[config.mk]
export PLATFORM = asap7
export DESIGN_NAME = arith_batch_engine
export DESIGN_NICKNAME = d
export VERILOG_FILES = /design/src/rtl/arith_batch_pkg.sv /design/src/rtl/issue_latency_tracker.sv /design/src/rtl/arith_batch_engine.sv
export SDC_FILE = /design/constraint.sdc
export NUM_CORES = 2
export LEC_CHECK = 0
export ABC_CLOCK_PERIOD_IN_PS = 570
export BUFFER_PORTS_ARGS = -buffer_cell BUFx2_ASAP7_75t_R
export CAP_MARGIN = 20
export CELL_PAD_IN_SITES_DETAIL_PLACEMENT = 1
export CELL_PAD_IN_SITES_GLOBAL_PLACEMENT = 1
export CORE_ASPECT_RATIO = 0.8
export CORE_UTILIZATION = 25
export CORNER = WC
export CTS_CLUSTER_DIAMETER = 15
export DETAILED_ROUTE_END_ITERATION = 10
export PLACE_DENSITY = 0.57
export SETUP_SLACK_MARGIN = 50.0
export SYNTH_ARGS = -nofsm -noshare
export SYNTH_HDL_FRONTEND = slang
export SYNTH_SLANG_ARGS = --single-unit
[constraint.sdc]
# times in ps, capacitances in fF
create_clock -name clk -period 570 [get_ports clk]
set_clock_uncertainty 5 [all_clocks]
set_input_delay 57 -clock clk [delete_from_list [all_inputs] [get_ports clk]]
set_output_delay 57 -clock clk [all_outputs]
set_load 5 [all_outputs]
[src/rtl/arith_batch_pkg.sv]
// Shared types and bit-layout helpers for the batch arithmetic engine.
// Holds the sequencer state encoding and the line/status field offsets.
package arith_batch_pkg;

    typedef enum logic [2:0] {
        IDLE,
        WAIT_LINE,
        ISSUE,
        DRAIN,
        RESPOND,
        FLUSH
    } state_t;

    localparam int STATUS_DONE_BIT  = 0;
    localparam int STATUS_CLAMP_BIT = 1;
    localparam int STATUS_COUNT_LSB = 8;
    localparam int RESULT_BASE      = 32;

    // Operand a of pair i sits in the even word of the input line.
    function automatic int a_lsb(input int i, input int dw);
        return 2 * i * dw;
    endfunction

    // Operand b of pair i sits in the odd word of the input line.
    function automatic int b_lsb(input int i, input int dw);
        return (2 * i + 1) * dw;
    endfunction

    // Result i is packed after the status word in the output line.
    function automatic int res_lsb(input int i, input int dw);
        return RESULT_BASE + i * dw;
    endfunction

endpackage

[src/rtl/issue_latency_tracker.sv]
// Delays the issue strobe by the arithmetic unit's fixed latency so the
// sequencer knows in which cycle each result is valid.
module issue_latency_tracker #(
    parameter int DEPTH = 2
) (
    input  logic clk,
    input  logic reset,
    input  logic flush,
    input  logic issue,
    output logic capture
);

    logic [DEPTH-1:0] sr;

    // Shift the issue strobe; flush discards everything in flight.
    always_ff @(posedge clk) begin
        if (reset || flush) begin
            sr <= '0;
        end else begin
            sr <= (sr << 1) | DEPTH'(issue);
        end
    end

    assign capture = sr[DEPTH-1];

endmodule

[src/rtl/arith_batch_engine.sv]
// Unpacks operand pairs from one cache line, issues them to a pipelined
// arithmetic unit, captures the results and returns them in one line.
module arith_batch_engine
    import arith_batch_pkg::*;
#(
    parameter int DATA_LEN       = 32,
    parameter int LINE_BITS      = 512,
    parameter int PIPELINE_STAGE = 2,
    parameter int ISSUE_INTERVAL = 1,
    localparam int MAX_PAIRS     = LINE_BITS / (2 * DATA_LEN),
    localparam int CW            = $clog2(MAX_PAIRS + 1)
) (
    input  logic                 clk,
    input  logic                 reset,
    input  logic                 soft_reset,
    input  logic                 start,
    input  logic [CW-1:0]        num_pairs,
    input  logic                 in_valid,
    output logic                 in_ready,
    input  logic [LINE_BITS-1:0] in_data,
    output logic                 dut_issue,
    output logic [DATA_LEN-1:0]  dut_a,
    output logic [DATA_LEN-1:0]  dut_b,
    input  logic [DATA_LEN-1:0]  dut_result,
    output logic                 out_valid,
    input  logic                 out_ready,
    output logic [LINE_BITS-1:0] out_data,
    output logic                 busy,
    output logic [31:0]          done_count
);

    localparam int IW = $clog2(ISSUE_INTERVAL + 1);
    localparam int FW = (PIPELINE_STAGE > 1) ?
                        $clog2(PIPELINE_STAGE) : 1;

    if (RESULT_BASE + MAX_PAIRS * DATA_LEN > LINE_BITS) begin : g_bad_line
        $error("result line cannot hold MAX_PAIRS results");
    end
    if (PIPELINE_STAGE < 1) begin : g_bad_lat
        $error("PIPELINE_STAGE must be at least 1");
    end
    if (ISSUE_INTERVAL < 1) begin : g_bad_ivl
        $error("ISSUE_INTERVAL must be at least 1");
    end

    state_t                             state;
    logic [LINE_BITS-1:0]               line_q;
    logic [CW-1:0]                      n_q;
    logic [CW-1:0]                      iss_cnt;
    logic [CW-1:0]                      cap_cnt;
    logic [CW-1:0]                      cap_next;
    logic [CW-1:0]                      n_eff;
    logic                               clamp_d;
    logic                               clamp_q;
    logic [IW-1:0]                      ivl;
    logic [FW-1:0]                      fcnt;
    logic [MAX_PAIRS-1:0][DATA_LEN-1:0] res_q;
    logic                               cap_vld;
    logic                               cap_en;

    issue_latency_tracker #(
        .DEPTH(PIPELINE_STAGE)
    ) u_tracker (
        .clk    (clk),
        .reset  (reset),
        .flush  (soft_reset),
        .issue  (dut_issue),
        .capture(cap_vld)
    );

    assign cap_en   = cap_vld && (state != FLUSH);
    assign cap_next = cap_cnt + CW'(cap_en);
    assign busy     = (state != IDLE);

    // Clamp the requested pair count to what one line can carry.
    always_comb begin
        n_eff   = num_pairs;
        clamp_d = 1'b0;
        if (num_pairs > CW'(MAX_PAIRS)) begin
            n_eff   = CW'(MAX_PAIRS);
            clamp_d = 1'b1;
        end
    end

    // Assemble the response line from status and captured results.
    always_comb begin
        out_data = '0;
        if (out_valid) begin
            out_data[STATUS_DONE_BIT]  = 1'b1;
            out_data[STATUS_CLAMP_BIT] = clamp_q;
            out_data[STATUS_COUNT_LSB +: 8] = 8'(n_q);
            for (int i = 0; i < MAX_PAIRS; i++) begin
                out_data[res_lsb(i, DATA_LEN) +: DATA_LEN] = res_q[i];
            end
        end
    end

    // Batch sequencer: accept line, issue pairs, drain, respond, flush.
    always_ff @(posedge clk) begin
        if (reset) begin
            state      <= IDLE;
            line_q     <= '0;
            n_q        <= '0;
            iss_cnt    <= '0;
            cap_cnt    <= '0;
            clamp_q    <= 1'b0;
            ivl        <= '0;
            fcnt       <= '0;
            res_q      <= '0;
            in_ready   <= 1'b0;
            out_valid  <= 1'b0;
            dut_issue  <= 1'b0;
            dut_a      <= '0;
            dut_b      <= '0;
            done_count <= '0;
        end else if (soft_reset) begin
            state     <= FLUSH;
            n_q       <= '0;
            iss_cnt   <= '0;
            cap_cnt   <= '0;
            clamp_q   <= 1'b0;
            ivl       <= '0;
            fcnt      <= '0;
            res_q     <= '0;
            in_ready  <= 1'b0;
            out_valid <= 1'b0;
            dut_issue <= 1'b0;
            dut_a     <= '0;
            dut_b     <= '0;
        end else begin
            if (cap_en) begin
                for (int i = 0; i < MAX_PAIRS; i++) begin
                    if (cap_cnt == CW'(i)) begin
                        res_q[i] <= dut_result;
                    end
                end
                cap_cnt <= cap_next;
            end
            unique case (state)
                IDLE: begin
                    if (start) begin
                        n_q     <= n_eff;
                        clamp_q <= clamp_d;
                        if (n_eff == '0) begin
                            state     <= RESPOND;
                            out_valid <= 1'b1;
                        end else begin
                            state    <= WAIT_LINE;
                            in_ready <= 1'b1;
                        end
                    end
                end
                WAIT_LINE: begin
                    if (in_valid && in_ready) begin
                        line_q    <= in_data;
                        in_ready  <= 1'b0;
                        dut_issue <= 1'b1;
                        dut_a <= in_data[a_lsb(0, DATA_LEN) +: DATA_LEN];
                        dut_b <= in_data[b_lsb(0, DATA_LEN) +: DATA_LEN];
                        iss_cnt   <= CW'(1);
                        ivl       <= IW'(1);
                        state     <= ISSUE;
                    end
                end
                ISSUE: begin
                    if (iss_cnt == n_q) begin
                        dut_issue <= 1'b0;
                        dut_a     <= '0;
                        dut_b     <= '0;
                        state     <= DRAIN;
                    end else if (ivl == IW'(ISSUE_INTERVAL)) begin
                        dut_issue <= 1'b1;
                        dut_a <= line_q[a_lsb(int'(iss_cnt), DATA_LEN)
                                        +: DATA_LEN];
                        dut_b <= line_q[b_lsb(int'(iss_cnt), DATA_LEN)
                                        +: DATA_LEN];
                        iss_cnt   <= iss_cnt + CW'(1);
                        ivl       <= IW'(1);
                    end else begin
                        dut_issue <= 1'b0;
                        dut_a     <= '0;
                        dut_b     <= '0;
                        ivl       <= ivl + IW'(1);
                    end
                end
                DRAIN: begin
                    if (cap_next == n_q) begin
                        state     <= RESPOND;
                        out_valid <= 1'b1;
                    end
                end
                RESPOND: begin
                    if (out_valid && out_ready) begin
                        out_valid  <= 1'b0;
                        done_count <= done_count + 32'd1;
                        res_q      <= '0;
                        cap_cnt    <= '0;
                        iss_cnt    <= '0;
                        n_q        <= '0;
                        clamp_q    <= 1'b0;
                        state      <= IDLE;
                    end
                end
                FLUSH: begin
                    if (fcnt == FW'(PIPELINE_STAGE - 1)) begin
                        state <= IDLE;
                    end else begin
                        fcnt <= fcnt + FW'(1);
                    end
                end
                default: state <= IDLE;
            endcase
        end
    end

endmodule

== Yosys cells after proc, flatten, opt, wreduce, memory -nomap -nowiden ==
Index checks and enable logic that the tools add are counted.
Operators by class
  add/sub/neg operators: 6
  magnitude comparators: 1
  equal/unequal tests: 31
  shift operators: 2
  mux-type cells: 62
  bitwise operators: 2
  reductions and logical operators: 24
Operators by type and width (count)
  256-bit 2-to-1 mux: 4
  512-bit by 11-bit indexed part select with 32-bit output: 1
  512-bit by 12-bit indexed part select with 32-bit output: 1
  32-bit 2-to-1 mux: 14
  32-bit one-hot mux with 2 select lines: 2
  4-bit 2-to-1 mux: 10
  32-bit by 1-bit adder with 32-bit output (second input constant): 1
  3-bit 2-to-1 mux: 8
  3-bit != test (second input constant): 7
  2-bit != test (second input constant): 10
  3-bit one-hot mux with 6 select lines: 1
  4-bit by 3-bit equality test with 1-bit output (second input constant): 4
  1-bit 2-to-1 mux: 15
  4-bit one-hot mux with 3 select lines: 1
  3-bit AND reduction: 4
  6-bit AND reduction: 2
  5-bit AND reduction: 2
  3-bit nonzero test: 3
  4-bit by 2-bit equality test with 1-bit output (second input constant): 2
  4-bit equality test: 2
  4-bit logical NOT: 2
  1-bit one-hot mux with 2 select lines: 4
  4-bit one-hot mux with 2 select lines: 1
  5-bit by 1-bit adder with 6-bit output (second input constant): 1
  19 further kinds: 26
Word-level totals
  bits in registers: 887
  input port bits: 554
  output and inout port bits: 612
  word-level logic and storage cells: 152

== Longest topological paths before layout ==
  depth after elaboration: 7
  depth in mapped cells: 11
  gate-level depth less buffers: 8

== Cells and area by module ==
A second synthesis with hierarchy kept.
Unflattened totals
  cells, all modules: 5659
  area, all modules: 675.433 um2
By module, submodules not included
  arith_batch_engine: instances 1, cells an instance 5651, area each 674.485 um2, sequential area each 258.066 um2
  issue_latency_tracker: instances 1, cells an instance 8, area each 0.948 um2, sequential area each 0.583 um2

== Worst setup path before layout ==
OpenSTA, ideal clock, no wires.
  path type: register to register
  start: register done_count[4]
  end: register done_count[28]
  library setup time: 29.2 ps
  arrival time: 577.3 ps
  required time: 535.8 ps
  path slack: -41.5 ps
  cell stages (with the launch flop): 9
  buffers on the path: 0
  period minus slack after synthesis: 611.5 ps
  cell sequence: DFFHQNx1 > OR4x1 > OR4x1 > OR3x1 > OR5x1 > OR3x1 > OR5x1 > NAND2x1 > AND3x2
On the way
  cells in the longest elaborated chain, start to end: 1
RTL lines
  start: declaration: RTL line arith_batch_engine.sv:29  | output logic [31:0] done_count
  start signal: assignment: RTL line arith_batch_engine.sv:195  | done_count <= done_count + 32'd1;
  32-bit by 1-bit adder with 32-bit output: RTL line arith_batch_engine.sv:195
No other way between the ends.
A chain may end at the register's enable or synchronous reset.

== Worst setup path after layout ==
  start: register out_valid
  end: register done_count[28]
On the way
  cells in the longest elaborated chain, start to end: 2
RTL lines
  start: declaration: RTL line arith_batch_engine.sv:25  | output logic out_valid,
  start signal: assignment: RTL line arith_batch_engine.sv:111  | out_valid <= 1'b0;
  start signal: assignment: RTL line arith_batch_engine.sv:126  | out_valid <= 1'b0;
  start signal: assignment: RTL line arith_batch_engine.sv:146  | out_valid <= 1'b1;
  1-bit logical AND: RTL line arith_batch_engine.sv:193  | if (out_valid && out_ready) begin
  3-bit AND reduction (no line)
No other way between the ends.

==> run summary <==
width of the die -> 60.0 um
sequential power share -> 43.8%
VDD IR max -> 0.00271 V
crit-path max FO -> 5
fillers -> 14800
Inserted Diodes -> 0
CP max stage delay -> 123 ps
layout cell share with drive strength beyond 1 -> 54.1%
largest net degree at the start of global routing -> 82
Combinational Power Share -> 13.4%
Switching Share -> 24.4%
cts bufs inserted -> 55
Crit path required time -> 681 ps
RSZ-0062 raised after global routing -> yes
Root Buffer -> BUFx16f
Max Root-Sink Buffers -> 3
area delta synth->final -> 21.6%
Die Area -> 2910 sq um
crit end category -> flop
most common cell after layout, fill and taps aside -> BUFx2
min setup slack post-route -> -6.95 ps
final WL -> 22900 um
max cap viols -> 0
multi-input logic area -> 291 sq um
leak pwr -> 12400 nW
commonest cells after routing, fill and taps aside -> 2083 x BUFx2, 1112 x NAND2x1, 1091 x OA211x2
Skew-Pair Late Insertion Delay -> 142 ps
Adder-Cell Fraction of Synth Area -> 0%
Hold Path Class -> in -> reg
Netlist cell types -> 29
gpl congestion -> 0.573
Final Hold Viols -> 0
switching pwr -> 0.836 mW
vias in the first global route -> 49700
Worst path slowest cell -> DFFHQNx3
vias per std cell -> 7.25
final antenna-violating net count -> 0
path type of the worst setup path -> reg -> reg
IO Pins -> 1166
clock share of power -> 42.8%
actual slew at the worst max-slew pin -> 249 ps
nets -> 7393
DRC Markers -> 0
Cells after Synth -> 5649
fin crit period -> 577 ps
aggregate global-route resource usage -> 8.86%
status -> finished with violations
fin. max-slew vios -> 0
area fraction in compound gates after synthesis -> 20.8%
register area share after synthesis -> 38.4%
WHS Path Cells -> 4
internal power -> 2.57 mW
CP Launch Type -> flop
pre-CTS setup slack -> -10.6 ps
first-pass iteration count of the detailed router -> 4
vias post-DR -> 53600
clock-pin transition on the worst setup and hold timing paths -> 26 ps
DP Cell Count -> 6014
CP cell instances -> OR5x1, OR3x1, OR5x1, OR3x1, OR5x1, NAND2x1, AND3x2
global route overflow -> 0
Seq. cell area -> 259 sq um
Synth top area share -> 38.4%
ratio of final minimum period to clock period -> 101%
normalized max-slew margin -> 22.2%
Critical Path AT -> 688 ps
failing checks -> setup timing
synth warn -> 1
Port Buffers -> 915
die height -> 48.4 um
largest family of logic cells by synthesized area -> simple AND/OR/NAND/NOR gates
post-synthesis register bit count -> 887
mapped cell area -> 673 sq um
Layout Cells excl Fill -> 7399
Pwr per Cell Area -> 4170 nW/um^2
Routed WL per cell -> 3.10 um
xor-xnor portion of the synthesized cell area -> 0.478%
synthesized area per cell -> 0.119 sq um
clock sinks -> 887
Final setup viols -> 7
worst r2r path cells -> 7
Detailed Place HPWL -> 15900 um
Rows -> 171
Setup Total Neg Slack -> -20.4 ps
Simple-Gate Fraction of Synth Area -> 21.3%
CTS tree -> built
fmax -> 1730 MHz
crit-path most repeated cell -> OR5x1
largest cells by area after synthesis -> DFFHQNx1 38%, OA211x2 19%, BUFx2 16%
# H-tree levels -> 2
Initial Util -> 25.1%
global-route wire length before repair -> 31700 um
Initial DRC Count -> 1169
core area -> 2680 sq um
area leader, netlist -> DFFHQNx1
## through the flow
step / power [mW] / utilization, % / hold slack [ps] / instance area (sq um)
finish: 3.42 / 30.6 / 16.6 / 819
global placement: 1.87 / 25.3 / 71.7 / 676
detailed placement: 1.87 / 25.3 / 72.0 / 676
floorplan: 1.80 / - / 66.2 / 685
global route: 3.50 / 30.6 / 0.123 / 819
CTS: 3.43 / 30.1 / -5.36 / 805
## sequential cells by signal, indices dropped and copies added, names as in the netlist
register,cells
line_q,512
cap_cnt,4
u_tracker.sr,2
state,3
n_q,4
ivl,1
in_ready,1
iss_cnt,4
dut_issue,1
clamp_q,1
done_count,32
res_q,256
dut_a,32
out_valid,1
dut_b,32
fcnt,1
## repair_timing
item / CTS / global route
setup buffers: 3 / 25
pin swaps: 13 / 51
gates cloned: 10 / 14
gates resized for setup: 159 / 305
endpoints found under the hold margin: 844 / 4
endpoints found under the setup margin: 1004 / 1004
hold buffers: 1227 / 4
## critical path: cells and delay by family, from the launching register on
| family | cells | cell delay [ps] |
|---|---|---|
| AND/OR/NAND/NOR | 7 | 424 |
| flip-flops | 1 | 123 |
## worst paths after layout
check / slack (ps) / end / startpoint
worst min register to register: 69 / u_tracker.sr[1]$_SDFF_PP0_ / u_tracker.sr[0]$_SDFF_PP0_
worst max-delay path: -7 / done_count[28]$_SDFFE_PP0P_ / out_valid$_SDFFE_PP0P_
worst max register to register: -7 / done_count[28]$_SDFFE_PP0P_ / out_valid$_SDFFE_PP0P_
worst min-delay path: 17 / line_q[187]$_SDFFE_PP0P_ / in_data[187]
## Yosys cell counts
cell type     n
OR3x1       162
NOR2x1      278
AND2x2       11
OAI21x1       9
AO31x2        1
OR2x2        16
AND3x1       29
AO221x1       1
BUFx2      1522
OA211x2    1091
NAND2x1    1112
AOI211x1      2
XNOR2x1       1
AND3x2        2
AOI21x1       8
INVx1       379
AO21x1       13
AOI22x1       1
NAND3x1       1
DFFHQNx1    887
OR4x1        13
AND4x1        7
TIELOx1       1
OA31x2        1
AO32x1       67
OR5x1         5
OA21x2       10
XNOR2x2      11
XOR2x2        8
## cell families (layout without fill, tap and decap cells)
logic type / count (synthesis) / count (layout)
compound gates: 1204 / 1204
xor+xnor: 20 / 20
buf+inv: 1901 / 2887
flops: 887 / 887
other cells: 1 / 250
simple gates: 1636 / 1636
## cell type report
cell class	count	area share (%)
repair inverters	1	0.0107
clock buffers	82	3.39
inverters	379	2.05
flip-flops and latches	887	31.6
tie cells	250	1.34
clock inverters	20	0.518
well taps	515	1.83
repair buffers	2405	23.8
multi-input cells	2860	35.5
## routing by layer
metal  up-vias  track usage [%]  wire, um
M6           0                0        14
M1       19900                -         -
M7           -                0         0
M3        3119             18.0     10800
M4         881             2.66      2050
M2       29700             20.0      8820
M5           5             2.50      1190
## power groups by stage
stage	combinational, mW	clock (mW)	sequential, mW
2_1_floorplan	0.253	0	1.55
3_5_place_dp	0.320	0	1.55
6_report	0.457	1.46	1.50
3_3_place_gp	0.319	0	1.55
4_1_cts	0.446	1.48	1.50
5_1_grt	0.477	1.53	1.50
Power figures use the tool's default switching activity.
